--- config.mk ---
export PLATFORM = ihp-sg13g2
export DESIGN_NAME = if_queue
export DESIGN_NICKNAME = d
export VERILOG_FILES = /design/src/rtl/if_queue.sv
export SDC_FILE = /design/constraint.sdc
export NUM_CORES = 1
export LEC_CHECK = 0
export ABC_AREA = 1
export ABC_CLOCK_PERIOD_IN_PS = 4100
export BUFFER_PORTS_ARGS = -buffer_cell sg13g2_buf_2
export CAP_MARGIN = 10
export CORE_MARGIN = 20
export CORE_UTILIZATION = 34
export DETAILED_ROUTE_END_ITERATION = 8
export GPL_TIMING_DRIVEN = 0
export SYNTH_ARGS = -nofsm -noshare
export SYNTH_HDL_FRONTEND = slang
export SYNTH_SLANG_ARGS = --single-unit
--- constraint.sdc ---
create_clock -name clk -period 4.1 [get_ports clk]
set_input_delay 0.41 -clock clk [delete_from_list [all_inputs] [get_ports clk]]
set_output_delay 0.41 -clock clk [all_outputs]
set_load 0.01 [all_outputs]
--- src/rtl/if_queue.sv ---
// if_queue: DLX instruction-fetch front end.
// Owns the fetch PC and issues one word-aligned read per cycle to a synchronous
// instruction memory. Returned words and their link value (PC+8) are buffered
// in a DEPTH-entry FIFO that feeds decode over a valid/ready handshake.
// Downstream redirects flush all queued and in-flight fetches.
// Optional feature macro: IFQ_BYPASS_EN (present a response arriving at an empty
// queue on the id_* outputs in the response cycle).
`timescale 1ns/1ps

module if_queue #(
   parameter int unsigned DEPTH    = 4,
   parameter logic [31:0] RESET_PC = 32'h0000_0000
) (
   input  logic        clk,
   input  logic        reset,
   output logic        imem_req,
   output logic [31:0] imem_addr,
   input  logic [31:0] imem_rdata,
   input  logic        redirect,
   input  logic [31:0] redirect_pc,
   output logic        id_valid,
   output logic [31:0] id_instr,
   output logic [31:0] id_pc_plus_eight,
   input  logic        id_ready
);

   localparam int unsigned PTR_W = $clog2(DEPTH);
   localparam int unsigned CNT_W = PTR_W + 1;
   localparam int unsigned OCC_W = CNT_W + 1;

   typedef struct packed {
      logic [31:0] instr;
      logic [31:0] pc_plus_eight;
   } ifq_entry_t;

   ifq_entry_t       r_mem [DEPTH];
   logic [PTR_W-1:0] r_head;
   logic [PTR_W-1:0] r_tail;
   logic [CNT_W-1:0] r_count;
   logic             r_inflight;
   logic [31:0]      r_inflight_pc;
   logic [31:0]      r_pc;

   logic             w_empty;
   logic             w_rsp_live;
   logic             w_bypass;
   logic             w_pop;
   logic             w_fifo_pop;
   logic             w_push;
   logic [OCC_W-1:0] w_occ;
   ifq_entry_t       w_head_entry;
   ifq_entry_t       w_push_entry;
   logic             w_unused_ok;

   // Low address bits of a redirect target are forced to zero, never read.
   assign w_unused_ok = ^redirect_pc[1:0];

   // Queue status and the response that will land this cycle (unless flushed).
   always_comb begin
      w_empty      = (r_count == '0);
      w_rsp_live   = r_inflight && !redirect;
      w_head_entry = r_mem[r_head];
      w_push_entry = '{instr: imem_rdata, pc_plus_eight: r_inflight_pc + 32'd8};
`ifdef IFQ_BYPASS_EN
      w_bypass     = w_empty && w_rsp_live;
`else
      w_bypass     = 1'b0;
`endif
   end

   // Decode-side presentation: FIFO head, or the live response when bypassing.
   always_comb begin
      id_valid         = 1'b0;
      id_instr         = '0;
      id_pc_plus_eight = '0;
      if (!w_empty) begin
         id_valid         = 1'b1;
         id_instr         = w_head_entry.instr;
         id_pc_plus_eight = w_head_entry.pc_plus_eight;
      end else if (w_bypass) begin
         id_valid         = 1'b1;
         id_instr         = w_push_entry.instr;
         id_pc_plus_eight = w_push_entry.pc_plus_eight;
      end
   end

   // Handshake bookkeeping and fetch request; in-flight reads reserve a slot.
   always_comb begin
      w_pop      = id_valid && id_ready;
      w_fifo_pop = !w_empty && id_ready;
      w_push     = w_rsp_live && !(w_bypass && id_ready);
      w_occ      = OCC_W'(r_count) + OCC_W'(r_inflight) - OCC_W'(w_pop);
      imem_req   = !reset && !redirect && (w_occ < OCC_W'(DEPTH));
      imem_addr  = r_pc;
   end

   // Fetch PC, in-flight tracking, pointers and occupancy; redirect flushes.
   always_ff @(posedge clk or posedge reset) begin
      if (reset) begin
         r_pc          <= {RESET_PC[31:2], 2'b00};
         r_inflight    <= 1'b0;
         r_inflight_pc <= '0;
         r_head        <= '0;
         r_tail        <= '0;
         r_count       <= '0;
      end else if (redirect) begin
         r_pc       <= {redirect_pc[31:2], 2'b00};
         r_inflight <= 1'b0;
         r_head     <= '0;
         r_tail     <= '0;
         r_count    <= '0;
      end else begin
         r_inflight <= imem_req;
         if (imem_req) begin
            r_pc          <= r_pc + 32'd4;
            r_inflight_pc <= r_pc;
         end
         if (w_push) begin
            r_tail <= r_tail + PTR_W'(1);
         end
         if (w_fifo_pop) begin
            r_head <= r_head + PTR_W'(1);
         end
         r_count <= r_count + CNT_W'(w_push) - CNT_W'(w_fifo_pop);
      end
   end

   // FIFO storage; contents are don't-care until counted valid.
   always_ff @(posedge clk) begin
      if (w_push) begin
         r_mem[r_tail] <= w_push_entry;
      end
   end

endmodule

== Word level (Yosys, flattened, before mapping) ==
Memory sizes are Yosys's and may differ from the RTL's.
Cells that the tools add are included.

* Add/subtract/negate cells: 8
* Order comparisons: 1
* Mux-type cells: 13
* Bitwise operators: 1
* Reductions and logical operators: 13

{| class="wikitable"
|+ Operators with widths
! cell !! number
|-
| 2-to-1 mux 32 bit || 4
|-
| adder 32 x 3 -> 32 bit (second input constant) || 1
|-
| adder 32 x 4 -> 32 bit (second input constant) || 1
|-
| 2-to-1 mux 2 bit || 4
|-
| nonzero test 2 bit || 3
|-
| logical AND 1 bit || 5
|-
| adder 2 x 1 -> 2 bit (second input constant) || 2
|-
| adder 3 x 1 -> 4 bit || 1
|-
| less-than comparator 4 x 3 -> 1 bit (second input constant) || 1
|-
| 2-to-1 mux 1 bit || 4
|-
| subtractor 4 x 1 -> 4 bit || 1
|-
| adder 3 x 1 -> 3 bit || 1
|-
| logical NOT 1 bit || 3
|-
| logical NOT 3 bit || 1
|-
| 2-to-1 mux 3 bit || 1
|-
| subtractor 3 x 1 -> 3 bit || 1
|-
| AND reduction 2 bit || 1
|-
| NOT 1 bit || 1
|}

* Register bits: 72
* Bits in writable memories: 256
* Bits of input ports: 68
* Output and inout port bits: 98
* Word-level logic and storage cells: 43
* Memories: 1

{| class="wikitable"
|+ Memory list
! name !! words !! bits a word !! read ports !! clocked after memory_dff !! write ports !! RTL line !! text
|-
| r_mem || 4 || 64 || 1 || 0 || 1 || 36 || <nowiki>ifq_entry_t r_mem [DEPTH];</nowiki>
|}

== Depth between registers and ports, before layout ==
Gate-level depths: netlist of the first run.

* Depth after elaboration: 8
* Mapped depth: 17
* Mapped depth without buffers: 15

== Least setup slack after synthesis of the first run ==
OpenSTA, ideal clock, no wires.

* Path type: in2out
* Start point: input reset
* End point: output imem_req
* Data arrival time: 2,046 ps
* Data required time: 3,690 ps
* Path slack: 1,644 ps
* Cell stages on the path: 6
* Path buffers: 1
* Path through: inv_1 -> nand3_1 -> inv_1 -> nand2_1 -> inv_1 -> buf_1

* Word-level cells in the longest chain between the ends: 3

{| class="wikitable"
|+ Ends and longest elaborated chain
! element !! RTL line !! text
|-
| start, declared || 15 || <nowiki>input logic reset,</nowiki>
|-
| logical NOT 1 bit (no source line) || -- ||
|-
| logical AND 1 bit (2 in series) || 93 || <nowiki>imem_req = !reset && !redirect && (w_occ < OCC_W'(DEPTH));</nowiki>
|-
| end, declared || 16 || <nowiki>output logic imem_req,</nowiki>
|}

Every way passes these cells.

== Worst setup path after layout of the first run ==
* Start point: register r_inflight_pc[3]
* End point: memory r_mem[3][30] (netlist bit)

* Word-level cells in the longest chain between the ends: 1

{| class="wikitable"
|+ Ends and longest elaborated chain
! element !! RTL line !! text
|-
| start, declared || 41 || <nowiki>logic [31:0] r_inflight_pc;</nowiki>
|-
| start signal, assigned || 116 || <nowiki>r_inflight_pc <= r_pc;</nowiki>
|-
| adder 32 x 4 -> 32 bit || 63 || <nowiki>w_push_entry = '{instr: imem_rdata, pc_plus_eight: r_inflight_pc + 32'd8};</nowiki>
|-
| end, declared || 36 ||
|}

Every way passes these cells.

==> results of run 1 <==
how the worst min path moves through the flow:
stage                       from           end  slack [ns]  cells after the start
floorplan            r_mem[1][2]   r_mem[1][2]        0.27                      2
global placement    r_mem[1][40]  r_mem[1][40]        0.28                      2
detailed placement  r_mem[1][51]  r_mem[1][51]        0.28                      2
CTS                 r_mem[1][51]  r_mem[1][51]        0.29                      2
global route         r_mem[1][3]   r_mem[1][3]        0.29                      2
finish              r_mem[1][51]  r_mem[1][51]        0.28                      2
sequential cells by signal, indices dropped and copies added, names as in the netlist:
signal	cells
imem_addr	30
r_count	3
r_head	2
r_inflight	1
r_inflight_pc	30
r_mem	248
r_tail	2
cell usage in the layout (no fill, tap or decap), drive strengths merged:
cell / netlist / routed
and4: 1 / 1
xor2: 10 / 10
tiehi: 1 / 248
o21ai: 188 / 188
nand3b: 2 / 2
and2: 2 / 2
nor2b: 2 / 2
xnor2: 20 / 20
buf: 129 / 464
mux2: 5 / 5
inv: 155 / 156
tielo: 1 / 4
dfrbpq: 316 / 316
nor2: 188 / 188
nand2b: 129 / 129
a21o: 1 / 1
nand3: 98 / 98
a21oi: 307 / 307
a22oi: 22 / 22
nor3: 16 / 16
nand2: 165 / 165
nand4: 11 / 11
worst max-delay path, stage by stage (launching register included):
cell      delay (ns)
dfrbpq_1        0.19
buf_8           0.10
nand3_1         0.08
buf_4           0.10
nor3_2          0.16
nand4_1         0.35
nor3_2          0.20
nand4_1         0.24
nor3_2          0.21
nand4_1         0.27
nor3_2          0.21
nand4_1         0.28
nor3_2          0.21
nand2_1         0.10
xor2_1          0.22
a21oi_1         0.11
metal layers:
layer	global-route usage [%]	part of all wire, %
Metal2	19.7	50
Metal3	14.0	46
Metal4	0.0482	3.2
Metal5	0	0.092
logic make-up after synthesis:
logic type / Yosys count
AOI/OAI and AO/OA: 518
xor gates and xnor gates: 30
buffers and inverters: 284
DFF: 316
muxes: 5
other: 2
and+or+nand+nor: 614
per-stage QoR:
step	util, %	power (W)	cells
3_5_place_dp	39.9	0.00875	2305
2_1_floorplan	-	0.00742	2019
3_3_place_gp	38.7	0.00854	2177
4_1_cts	42.7	0.0114	2355
5_1_grt	42.7	0.0119	2355
6_report	42.7	0.0114	2355
power groups by stage:
stage               clock network, W  registers, W  logic (W)
finish                       0.00268       0.00585    0.00286
global placement                   0       0.00585    0.00269
global route                 0.00280       0.00592    0.00320
CTS                          0.00270       0.00585    0.00289
floorplan                          0       0.00578    0.00164
detailed placement                 0       0.00588    0.00287
final cells by class:
class	instances	area, sq um
Tie cell	252	1830
Clock inverter	1	10.9
Sequential cell	316	15500
Inverter	155	844
Fill cell	4877	45600
Buffer	129	960
Clock buffer	49	2220
Timing Repair Buffer	286	2360
Multi-Input combinational cell	1167	10300
==> impl_results.md, run 1 <==
- Library cell with the highest instance count after synthesis: dfrbpq_1
- CTS tree: done
- Num CTS Buffers: 49
- Register area share after synthesis: 56.1%
- Tightest hold margin: 0.282 ns
- Critical Path Source Type: register
- Worst flop-to-flop path startpoint: r_inflight_pc[3]
- Clock latency on the worst-skew pair: 0.27 ns
- Power density of the placed cells: 335 mW/mm^2
- Critical path destination: r_mem[3][30]
- Result of the run: finished, final reports clean
- Portion of total power attributed to the clock network: 23.5%
- Startpoint of the most critical setup path: r_inflight_pc[3]
- Fraction of the mapped netlist area in simple logic gates: 18.2%
- Predominant post-synthesis flop cell: dfrbpq_1
- Static power due to leakage: 3030 nW
- Final sum of negative setup slack: 0 ns
- Average wire per standard cell: 28.9 um
- Metal2 wire length: 34200 um
- Maximum frequency from static timing analysis: 0.315 GHz
- RSZ-0062 raised after global routing: false
- Relative max-transition margin: 86.1%
- Cell type contributing the most total cell area after synthesis: dfrbpq_1
- Hold bufs inserted after CTS: 0
- Last weighted congestion value of the routability-driven placer: 0.542
- Vias: 13563
- Number of violations reported at the end of detailed-routing iteration 0: 629
- Layout Nets: 2424
- Multiplexer fraction of the synthesized cell area: 0.329%
- Routed wire length on Metal4: 2200 um
- Initial Utilization: 34.7%
- CTS Buffer Depth: 3
- Most numerous cell types in the synthesized netlist: dfrbpq_1 (316), a21oi_1 (307), nor2_1 (188), o21ai_1 (188), nand2_1 (164)
- HPWL Detailed: 53500 um
- Cell types occupying the most area after synthesis: dfrbpq_1 (56%), a21oi_1 (10%), o21ai_1 (6.2%)
- Metal3 wire length: 31700 um
- Maximum fanout encountered on the critical timing path: 8
- Number of sinks on the clock net: 316
- Post-synthesis instance total: 1769
- Well-Tap Cells: 0
- Port Buffers: 158
- Post-synthesis instance area: 0.0276 sq mm
- Floorplan die area: 0.106 sq mm
- Post-synthesis compound-gate area fraction: 17.2%
- Number of different library cells in the post-synthesis netlist: 26
- Area of all placed cells without fillers: 0.0340 sq mm
- CP endpoint kind: register
- Number of iterations in the first detailed-routing pass: 5
- Power Internal: 0.00835 W
- Final period demand of the worst path: 3.17 ns
- Cell count of the worst reg-to-reg path: 15
- Sw frac: 26.6%
- Parity-gate share of the synthesized area counting xor and xnor cells: 1.58%
- H-tree depth: 3
- Net load switching power: 0.00303 W
- Post-placement worst setup slack: 0.905 ns
- Slew Viols, Final: 0
- Total DRC errors in the routed layout: 0
- Overflow left after global routing: 0
- Count of maximum capacitance violations: 0
- Via count of the first global-routing pass: 14039
- Mean area per synthesized cell: 15.6 sq um
- Number of max-fanout violations in the final report: 0
- Final setup viols: 0
- Row count: 74
- Post-cts repair resize count: 0
- Chip width: 325 um
- Required time of the worst setup path: 4.23 ns
- Maximum number of pins on one net before global-route repair: 9
- Wire length of the first global-routing pass: 102000 um
- Number of register bits inferred by synthesis: 316
- Overall die height: 325 um
- Number of antenna violations at the first check in global routing: 0
- Share of the synthesized area in the top cell type: 56.1%
- Share of layout cells above drive strength 1: 9.34%
- Transition time of the tightest slew-check pin: 0.349 ns
- Setup WS post-layout: 0.929 ns
- Clock Skew: 0.00641 ns
- Number of nets still failing antenna checks after routing: 0
- Setup bufs post-CTS: 0
- Placed instance area: 0.0318 sq mm
- # diodes: 0
- Power share of the combinational group: 25.1%
- Arrival time at the worst endpoint: 3.31 ns
- Clock slew seen by the registers of the worst setup and hold paths: 0.02 ns
- Reg-to-reg slack, setup: 0.93 ns
- Fin crit share: 77.3%
- Number of warnings reported in the yosys synthesis log: 1
- Worst R2R End: r_mem[3][30]
- Master cell of the clock root buffer: buf_16
- Category of the critical setup timing path: register to register
- Worst voltage drop across the vdd grid: 5560 uV
- Core Region: 0.0796 sq mm
- Ratio of routed vias to standard cells: 5.76
- Hold Crit Class: register to register
- Layout-stage area growth over the synthesis result: 23.2%
- Overall fraction of global-route tracks in use: 8.30%
- Final Hold Viols: 0
- Routed wire length: 68100 um
- Top-Level Pins: 166
- Sequential share of power: 51.4%
- Largest family of logic cells by synthesized area: simple AND/OR/NAND/NOR gates
Power figures use the tool's default switching activity.
==> run 2, diff against run 1 <==
--- a/config.mk
+++ b/config.mk
@@ -6,7 +6,7 @@
 export NUM_CORES = 1
 export LEC_CHECK = 0
 export ABC_AREA = 1
-export ABC_CLOCK_PERIOD_IN_PS = 4100
+export ABC_CLOCK_PERIOD_IN_PS = 3200
 export BUFFER_PORTS_ARGS = -buffer_cell sg13g2_buf_2
 export CAP_MARGIN = 10
 export CORE_MARGIN = 20
==> constraint.sdc (replaced) <==
create_clock -name clk -period 3.2 [get_ports clk]
set_input_delay 0.32 -clock clk [delete_from_list [all_inputs] [get_ports clk]]
set_output_delay 0.32 -clock clk [all_outputs]
set_load 0.01 [all_outputs]
==> impl_results.md, run 2 (synthesis results as in run 1) <==
- Tightest hold margin: 0.253 ns (-0.0289 ns)
- Total DRC errors in the routed layout: 0 (unchanged)
- Metal2 wire length: 34600 um (+1.2%)
- Slew Viols, Final: 0 (unchanged)
- CP endpoint kind: register
- Maximum fanout encountered on the critical timing path: 6 (-2)
- Last weighted congestion value of the routability-driven placer: 0.542 (unchanged)
- Average wire per standard cell: 28.9 um (about the same)
- Initial Utilization: 34.7% (unchanged)
- Master cell of the clock root buffer: buf_16
- Core Region: 0.0796 sq mm (unchanged)
- Overall fraction of global-route tracks in use: 8.31% (about the same)
- Number of iterations in the first detailed-routing pass: 4 (-1)
- Number of sinks on the clock net: 316 (unchanged)
- # diodes: 0 (unchanged)
- Final setup viols: 0 (unchanged)
- Count of maximum capacitance violations: 0 (unchanged)
- Port Buffers: 158 (unchanged)
- Clock Skew: 0.00559 ns (-0.000812 ns)
- Metal3 wire length: 31800 um (+0.39%)
- Transition time of the tightest slew-check pin: 0.330 ns (-0.0188 ns)
- Clock latency on the worst-skew pair: 0.27 ns (about the same)
- Layout-stage area growth over the synthesis result: 23.5%
- Well-Tap Cells: 0 (unchanged)
- Arrival time at the worst endpoint: 3.01 ns (-0.30 ns)
- Relative max-transition margin: 86.8% (+0.75 points)
- RSZ-0062 raised after global routing: false
- Top delay family on crit path: simple AND/OR/NAND/NOR gates
- Commonest non-fill, non-tap cell in the layout: dfrbpq_1
- Overall die height: 325 um (unchanged)
- CTS Buffer Depth: 3 (unchanged)
- Chip width: 325 um (unchanged)
- Overflow left after global routing: 0 (unchanged)
- CTS tree: done
- Number of nets still failing antenna checks after routing: 0 (unchanged)
- Wire length of the first global-routing pass: 102000 um (about the same)
- Buf+Inv Stages, Crit Path: 6 (+4)
- Row count: 74 (unchanged)
- Hold bufs inserted after CTS: 0 (unchanged)
- Cell-by-cell listing of the critical path: nand3_1 -> buf_1 -> nor3_1 -> nand4_1 -> buf_4 -> nor3_2 -> nand4_1 -> buf_2 -> nor3_2 -> nand4_1 -> buf_1 -> nor3_2 -> nand4_1 -> buf_1 -> nor3_2 -> inv_1 -> o21ai_1 -> nand3_1 -> nand2_1
- Routed wire length: 68400 um (+0.35%)
- Maximum number of pins on one net before global-route repair: 9 (unchanged)
- Final period demand of the worst path: 2.86 ns (-0.311 ns)
- Largest register by flop count: r_mem
- Delay of the slowest cell on the worst path: 0.23 ns (-0.12 ns)
- Leading cell types in the layout, fill and taps excluded: dfrbpq_1 (316), a21oi_1 (307), buf_1 (259)
- HPWL Detailed: 53500 um (unchanged)
- Number of max-fanout violations in the final report: 0 (unchanged)
- Num CTS Buffers: 49 (unchanged)
- Worst voltage drop across the vdd grid: 7110 uV (+28%)
- Cell count after placement: 2305 (unchanged)
- Via count of the first global-routing pass: 14045 (+0.043%)
- Category of the critical setup timing path: register to register
- Maximum frequency from static timing analysis: 0.350 GHz (+11%)
- Clock slew seen by the registers of the worst setup and hold paths: 0.02 ns (about the same)
- Number of violations reported at the end of detailed-routing iteration 0: 614 (-2.4%)
- Floorplan die area: 0.106 sq mm (unchanged)
- Fillers: 4881 (+0.082%)
- Routed wire length on Metal4: 1990 um (-9.7%)
- Vias: 13598 (+0.26%)
- Static power due to leakage: 3020 nW (-0.23%)
- Required time of the worst setup path: 3.35 ns (-0.88 ns)
- Final Hold Viols: 0 (unchanged)
- Power, Total: 0.0146 W (+28%)
- Post-cts repair resize count: 0 (unchanged)
- H-tree depth: 3 (unchanged)
- Power density of the placed cells: 428 mW/mm^2 (+28%)
- Share of layout cells above drive strength 1: 9.52% (+0.18 points)
- Fin crit share: 89.4% (+12 points)
- Footprint of the multi-input gates: 0.0103 sq mm (unchanged)
- Hold Crit Class: input pin to register
- Max reg flops: 248 (unchanged)
- Layout Nets: 2433 (+0.37%)
- Critical Path Source Type: register
- Non-filler instance count after layout: 2364 (+0.38%)
- Ratio of routed vias to standard cells: 5.75 (-0.12%)
- Number of antenna violations at the first check in global routing: 0 (unchanged)
- Result of the run: finished, final reports clean
- Footprint of the flip-flops and latches: 0.0155 sq mm (unchanged)
- Top-Level Pins: 166 (unchanged)
- Cell with the biggest individual delay on the critical path: dfrbpq_1
## run 2: cell types whose count changed in the layout (fill, tap and decap cells not counted)
cell	before	now
buf_1	255	259
buf_2	158	161
buf_4	1	3
## run 2: report_power, final
| part | switching [W] | internal [W] | total (W) |
|---|---|---|---|
| combinational | 0.00224 | 0.00143 | 0.00367 |
| clock | 0.00120 | 0.00223 | 0.00343 |
| sequential | 0.000459 | 0.00704 | 0.00750 |
| total | 0.00390 | 0.0107 | 0.0146 |
## run 2: worst paths after layout
path	from	to	slack, ns	depth (start not counted)
worst max-delay path	imem_addr[2]	imem_addr[29]	0.34	19
worst min-delay path	redirect_pc[3]	imem_addr[3]	0.25	3
worst max register to register	imem_addr[2]	imem_addr[29]	0.34	19
worst min register to register	r_mem[1][51]	r_mem[1][51]	0.28	2
max in group asynchronous	reset	imem_addr[2]	2.21	5
min in group asynchronous	reset	r_tail[0]	0.51	3
## run 2: final cells by class
class	instances	area share, %
Buffer	129	2.82
Sequential cell	316	45.4
Clock buffer	49	6.52
Inverter	155	2.47
Tie cell	252	5.36
Clock inverter	1	0.0319
Multi-Input combinational cell	1167	30.2
Timing Repair Buffer	295	7.18
## run 2: metal layers
layer | part of all wire [%] | track usage, %
Metal5 | 0 | 0
Metal4 | 2.9 | 0.0482
Metal3 | 46 | 14.0
Metal2 | 51 | 19.7
## run 2: through the flow
stage | TNS (ns) | instance area, sq um | worst slack [ns] | utilization [%]
3_5_place_dp | 0 | 31800 | 0.00473 | 39.9
2_1_floorplan | 0 | 29400 | 0.776 | -
6_report | 0 | 34100 | 0.339 | 42.8
5_1_grt | 0 | 34100 | 0.0169 | 42.8
3_3_place_gp | -0.585 | 30800 | -0.130 | 38.7
4_1_cts | 0 | 34000 | 0.146 | 42.7
## run 2: worst reg2reg max path, stage delays in order (launching register included)
cell	delay, ns
dfrbpq_1	0.23
nand3_1	0.08
buf_1	0.13
nor3_1	0.21
nand4_1	0.18
buf_4	0.12
nor3_2	0.14
nand4_1	0.14
buf_2	0.11
nor3_2	0.17
nand4_1	0.14
buf_1	0.14
nor3_2	0.16
nand4_1	0.12
buf_1	0.14
nor3_2	0.17
inv_1	0.10
o21ai_1	0.10
nand3_1	0.09
nand2_1	0.05
## run 2: repair_timing
action | CTS | global route
setup buffers | 1 | 8
pin swaps | 1 | 5
setup endpoints to repair | 1 | 18
endpoints found under the hold margin | 0 | 0
cloned | 0 | 0
==> run 3, diff against run 2 <==
--- a/config.mk
+++ b/config.mk
@@ -6,7 +6,7 @@
 export NUM_CORES = 1
 export LEC_CHECK = 0
 export ABC_AREA = 1
-export ABC_CLOCK_PERIOD_IN_PS = 3200
+export ABC_CLOCK_PERIOD_IN_PS = 3000
 export BUFFER_PORTS_ARGS = -buffer_cell sg13g2_buf_2
 export CAP_MARGIN = 10
 export CORE_MARGIN = 20
==> constraint.sdc (replaced) <==
create_clock -name clk -period 3 [get_ports clk]
set_input_delay 0.3 -clock clk [delete_from_list [all_inputs] [get_ports clk]]
set_output_delay 0.3 -clock clk [all_outputs]
set_load 0.01 [all_outputs]
==> impl_results.md, run 3 (synthesis results as in run 1) <==
- Hold Crit Class: input pin to register
- Leading cell types in the layout, fill and taps excluded: dfrbpq_1 (316), a21oi_1 (307), buf_1 (290)
- Power density of the placed cells: 454 mW/mm^2 (+6.0%)
- Initial Utilization: 34.7% (unchanged)
- Via count of the first global-routing pass: 14055 (+0.071%)
- Overall fraction of global-route tracks in use: 8.31% (about the same)
- Setup WS post-layout: 0.253 ns (-0.0867 ns)
- Placed instance area: 0.0318 sq mm (unchanged)
- Row count: 74 (unchanged)
- HPWL Detailed: 53500 um (unchanged)
- Number of antenna violations at the first check in global routing: 0 (unchanged)
- Area of all placed cells without fillers: 0.0343 sq mm (+0.67%)
- Overall die height: 325 um (unchanged)
- Chip width: 325 um (unchanged)
- Floorplan die area: 0.106 sq mm (unchanged)
- Worst voltage drop across the vdd grid: 7590 uV (+6.8%)
- Core Region: 0.0796 sq mm (unchanged)
- Total DRC errors in the routed layout: 0 (unchanged)
- Critical Path Source Type: register
- Power, Total: 0.0156 W (+6.7%)
- Utilization after layout: 43.1% (+0.28 points)
- # diodes: 0 (unchanged)
- Maximum number of pins on one net before global-route repair: 9 (unchanged)
- Routed wire length: 68900 um (+0.73%)
- Layout Nets: 2464 (+1.3%)
- Largest register by flop count: r_mem
- Clock slew seen by the registers of the worst setup and hold paths: 0.02 ns (about the same)
- Relative max-transition margin: 87.0% (+0.14 points)
- Static power due to leakage: 3010 nW (-0.45%)
- Required time of the worst setup path: 3.15 ns (-0.20 ns)
- Number of violations reported at the end of detailed-routing iteration 0: 685 (+12%)
- Hold Path Stages: 3 (unchanged)
- Last weighted congestion value of the routability-driven placer: 0.542 (unchanged)
- Routed wire length on Metal4: 2140 um (+7.7%)
- CTS Buffer Depth: 3 (unchanged)
- Hold bufs inserted after CTS: 0 (unchanged)
- Slew Viols, Final: 0 (unchanged)
- Worst R2R End: imem_addr[31]
- Clock latency on the worst-skew pair: 0.27 ns (about the same)
- Average wire per standard cell: 28.7 um (-0.57%)
- Final setup viols: 0 (unchanged)
- Top-Level Pins: 166 (unchanged)
- Maximum frequency from static timing analysis: 0.364 GHz (+4.1%)
- Transition time of the tightest slew-check pin: 0.327 ns (-0.00345 ns)
- Post-placement worst setup slack: -0.195 ns (-0.200 ns)
- Top delay family on crit path: simple AND/OR/NAND/NOR gates
- Number of max-fanout violations in the final report: 0 (unchanged)
- Cell with the biggest individual delay on the critical path: dfrbpq_1
- Number of sinks on the clock net: 316 (unchanged)
- Metal2 wire length: 34800 um (+0.67%)
- Maximum fanout encountered on the critical timing path: 6 (unchanged)
- Final period demand of the worst path: 2.75 ns (-0.113 ns)
- Worst min-delay path endpoint: imem_addr[5]
- Final Hold Viols: 0 (unchanged)
- Wire length of the first global-routing pass: 102000 um (about the same)
- CP endpoint kind: register
- Num CTS Buffers: 49 (unchanged)
- Ratio of routed vias to standard cells: 5.72 (-0.62%)
- Count of maximum capacitance violations: 0 (unchanged)
- Vias: 13691 (+0.68%)
- Max reg flops: 248 (unchanged)
- CTS tree: done
- Buf+Inv Stages, Crit Path: 6 (unchanged)
- Number of iterations in the first detailed-routing pass: 5 (+1)
- Clock Skew: 0.00522 ns (-0.000378 ns)
- Overflow left after global routing: 0 (unchanged)
- Share of layout cells above drive strength 1: 9.44% (-0.081 points)
- Commonest non-fill, non-tap cell in the layout: dfrbpq_1
- Master cell of the clock root buffer: buf_16
- Top layer in use: Metal5
- H-tree depth: 3 (unchanged)
- Cell seen most often among critical-path stages: nor3_2
- Number of nets still failing antenna checks after routing: 0 (unchanged)
- Result of the run: finished, final reports clean
- Port Buffers: 158 (unchanged)
- Reg-to-reg slack, setup: 0.25 ns (-0.09 ns)
- Hold_sp: redirect_pc[5]
- Cell-by-cell listing of the critical path: nand3_1 -> buf_1 -> nor3_2 -> nand4_1 -> buf_2 -> nor3_2 -> nand4_1 -> buf_2 -> nor3_2 -> nand4_1 -> buf_1 -> nor3_2 -> nand4_1 -> buf_1 -> nor3_2 -> buf_1 -> nand3_1 -> nand2b_1 -> nand3_1 -> nand2_1
- Arrival time at the worst endpoint: 2.90 ns (-0.11 ns)
- Fin crit share: 91.6% (+2.2 points)
- Delay of the slowest cell on the worst path: 0.23 ns (about the same)
- Metal3 wire length: 31900 um (+0.28%)
- Worst flop-to-flop path startpoint: imem_addr[2]
- Cell count of the worst reg-to-reg path: 20 (+1)
- Layout-stage area growth over the synthesis result: 24.4%
- Fillers: 4877 (-0.082%)
- Well-Tap Cells: 0 (unchanged)
- Category of the critical setup timing path: register to register
==> run 3: changes by cell type in the layout (fill, tap and decap cells not counted), sizes merged <==
cell,delta
buf,+31
==> run 3: cell type report <==
class,instances,area (sq um),share of cell area [%]
plain buffers,129,960,2.80
clock buffers,49,2220,6.48
clock inverters,1,10.9,0.0317
inverters,155,844,2.46
multi-input cells,1167,10300,30.0
flip-flops and latches,316,15500,45.1
tie cells,252,1830,5.33
repair buffers,326,2670,7.77
==> run 3: report_power, final <==
group | switching (W) | internal, W
Clock | 0.00128 | 0.00238
Combinational | 0.00239 | 0.00153
Sequential | 0.000490 | 0.00751
==> run 3: how the worst max path moves through the flow <==
stage	startpoint	end	slack, ns	depth (start not counted)
3_3_place_gp	reset	imem_req	-0.29	8
3_5_place_dp	r_inflight_pc[3]	r_mem[3][29]	-0.20	14
6_report	imem_addr[2]	imem_addr[31]	0.25	20
2_1_floorplan	r_inflight_pc[3]	r_mem[0][30]	0.58	15
5_1_grt	r_inflight_pc[3]	r_mem[3][31]	-0.03	18
4_1_cts	r_inflight_pc[3]	r_mem[3][30]	0.05	16
==> run 3: layer usage <==
layer / vias to the layer above / GRT usage, %
Metal1: 7090 / -
Metal4: 4 / 0.0482
Metal5: - / 0
Metal3: 270 / 14.0
Metal2: 6327 / 19.7
==> run 3: timing repair <==
action / in CTS / in global routing
gates resized for setup: 0 / 1
setup endpoints to repair: 13 / 26
setup buffers: 5 / 35
pin swaps: 5 / 12
==> run 3: tightest hold or removal path, cell delays in order <==
cell and delay, ns:
buf_2 0.06, nand2_1 0.04, nand3_1 0.07
==> run 3: per-stage QoR <==
| step | cells | TNS (ns) | hold WS, ns |
|---|---|---|---|
| floorplan | 2019 | 0 | 0.266 |
| global placement | 2177 | -4.00 | 0.275 |
| detailed placement | 2305 | -1.71 | 0.279 |
| CTS | 2360 | 0 | 0.190 |
| global route | 2395 | -0.105 | 0.188 |
| finish | 2395 | 0 | 0.229 |
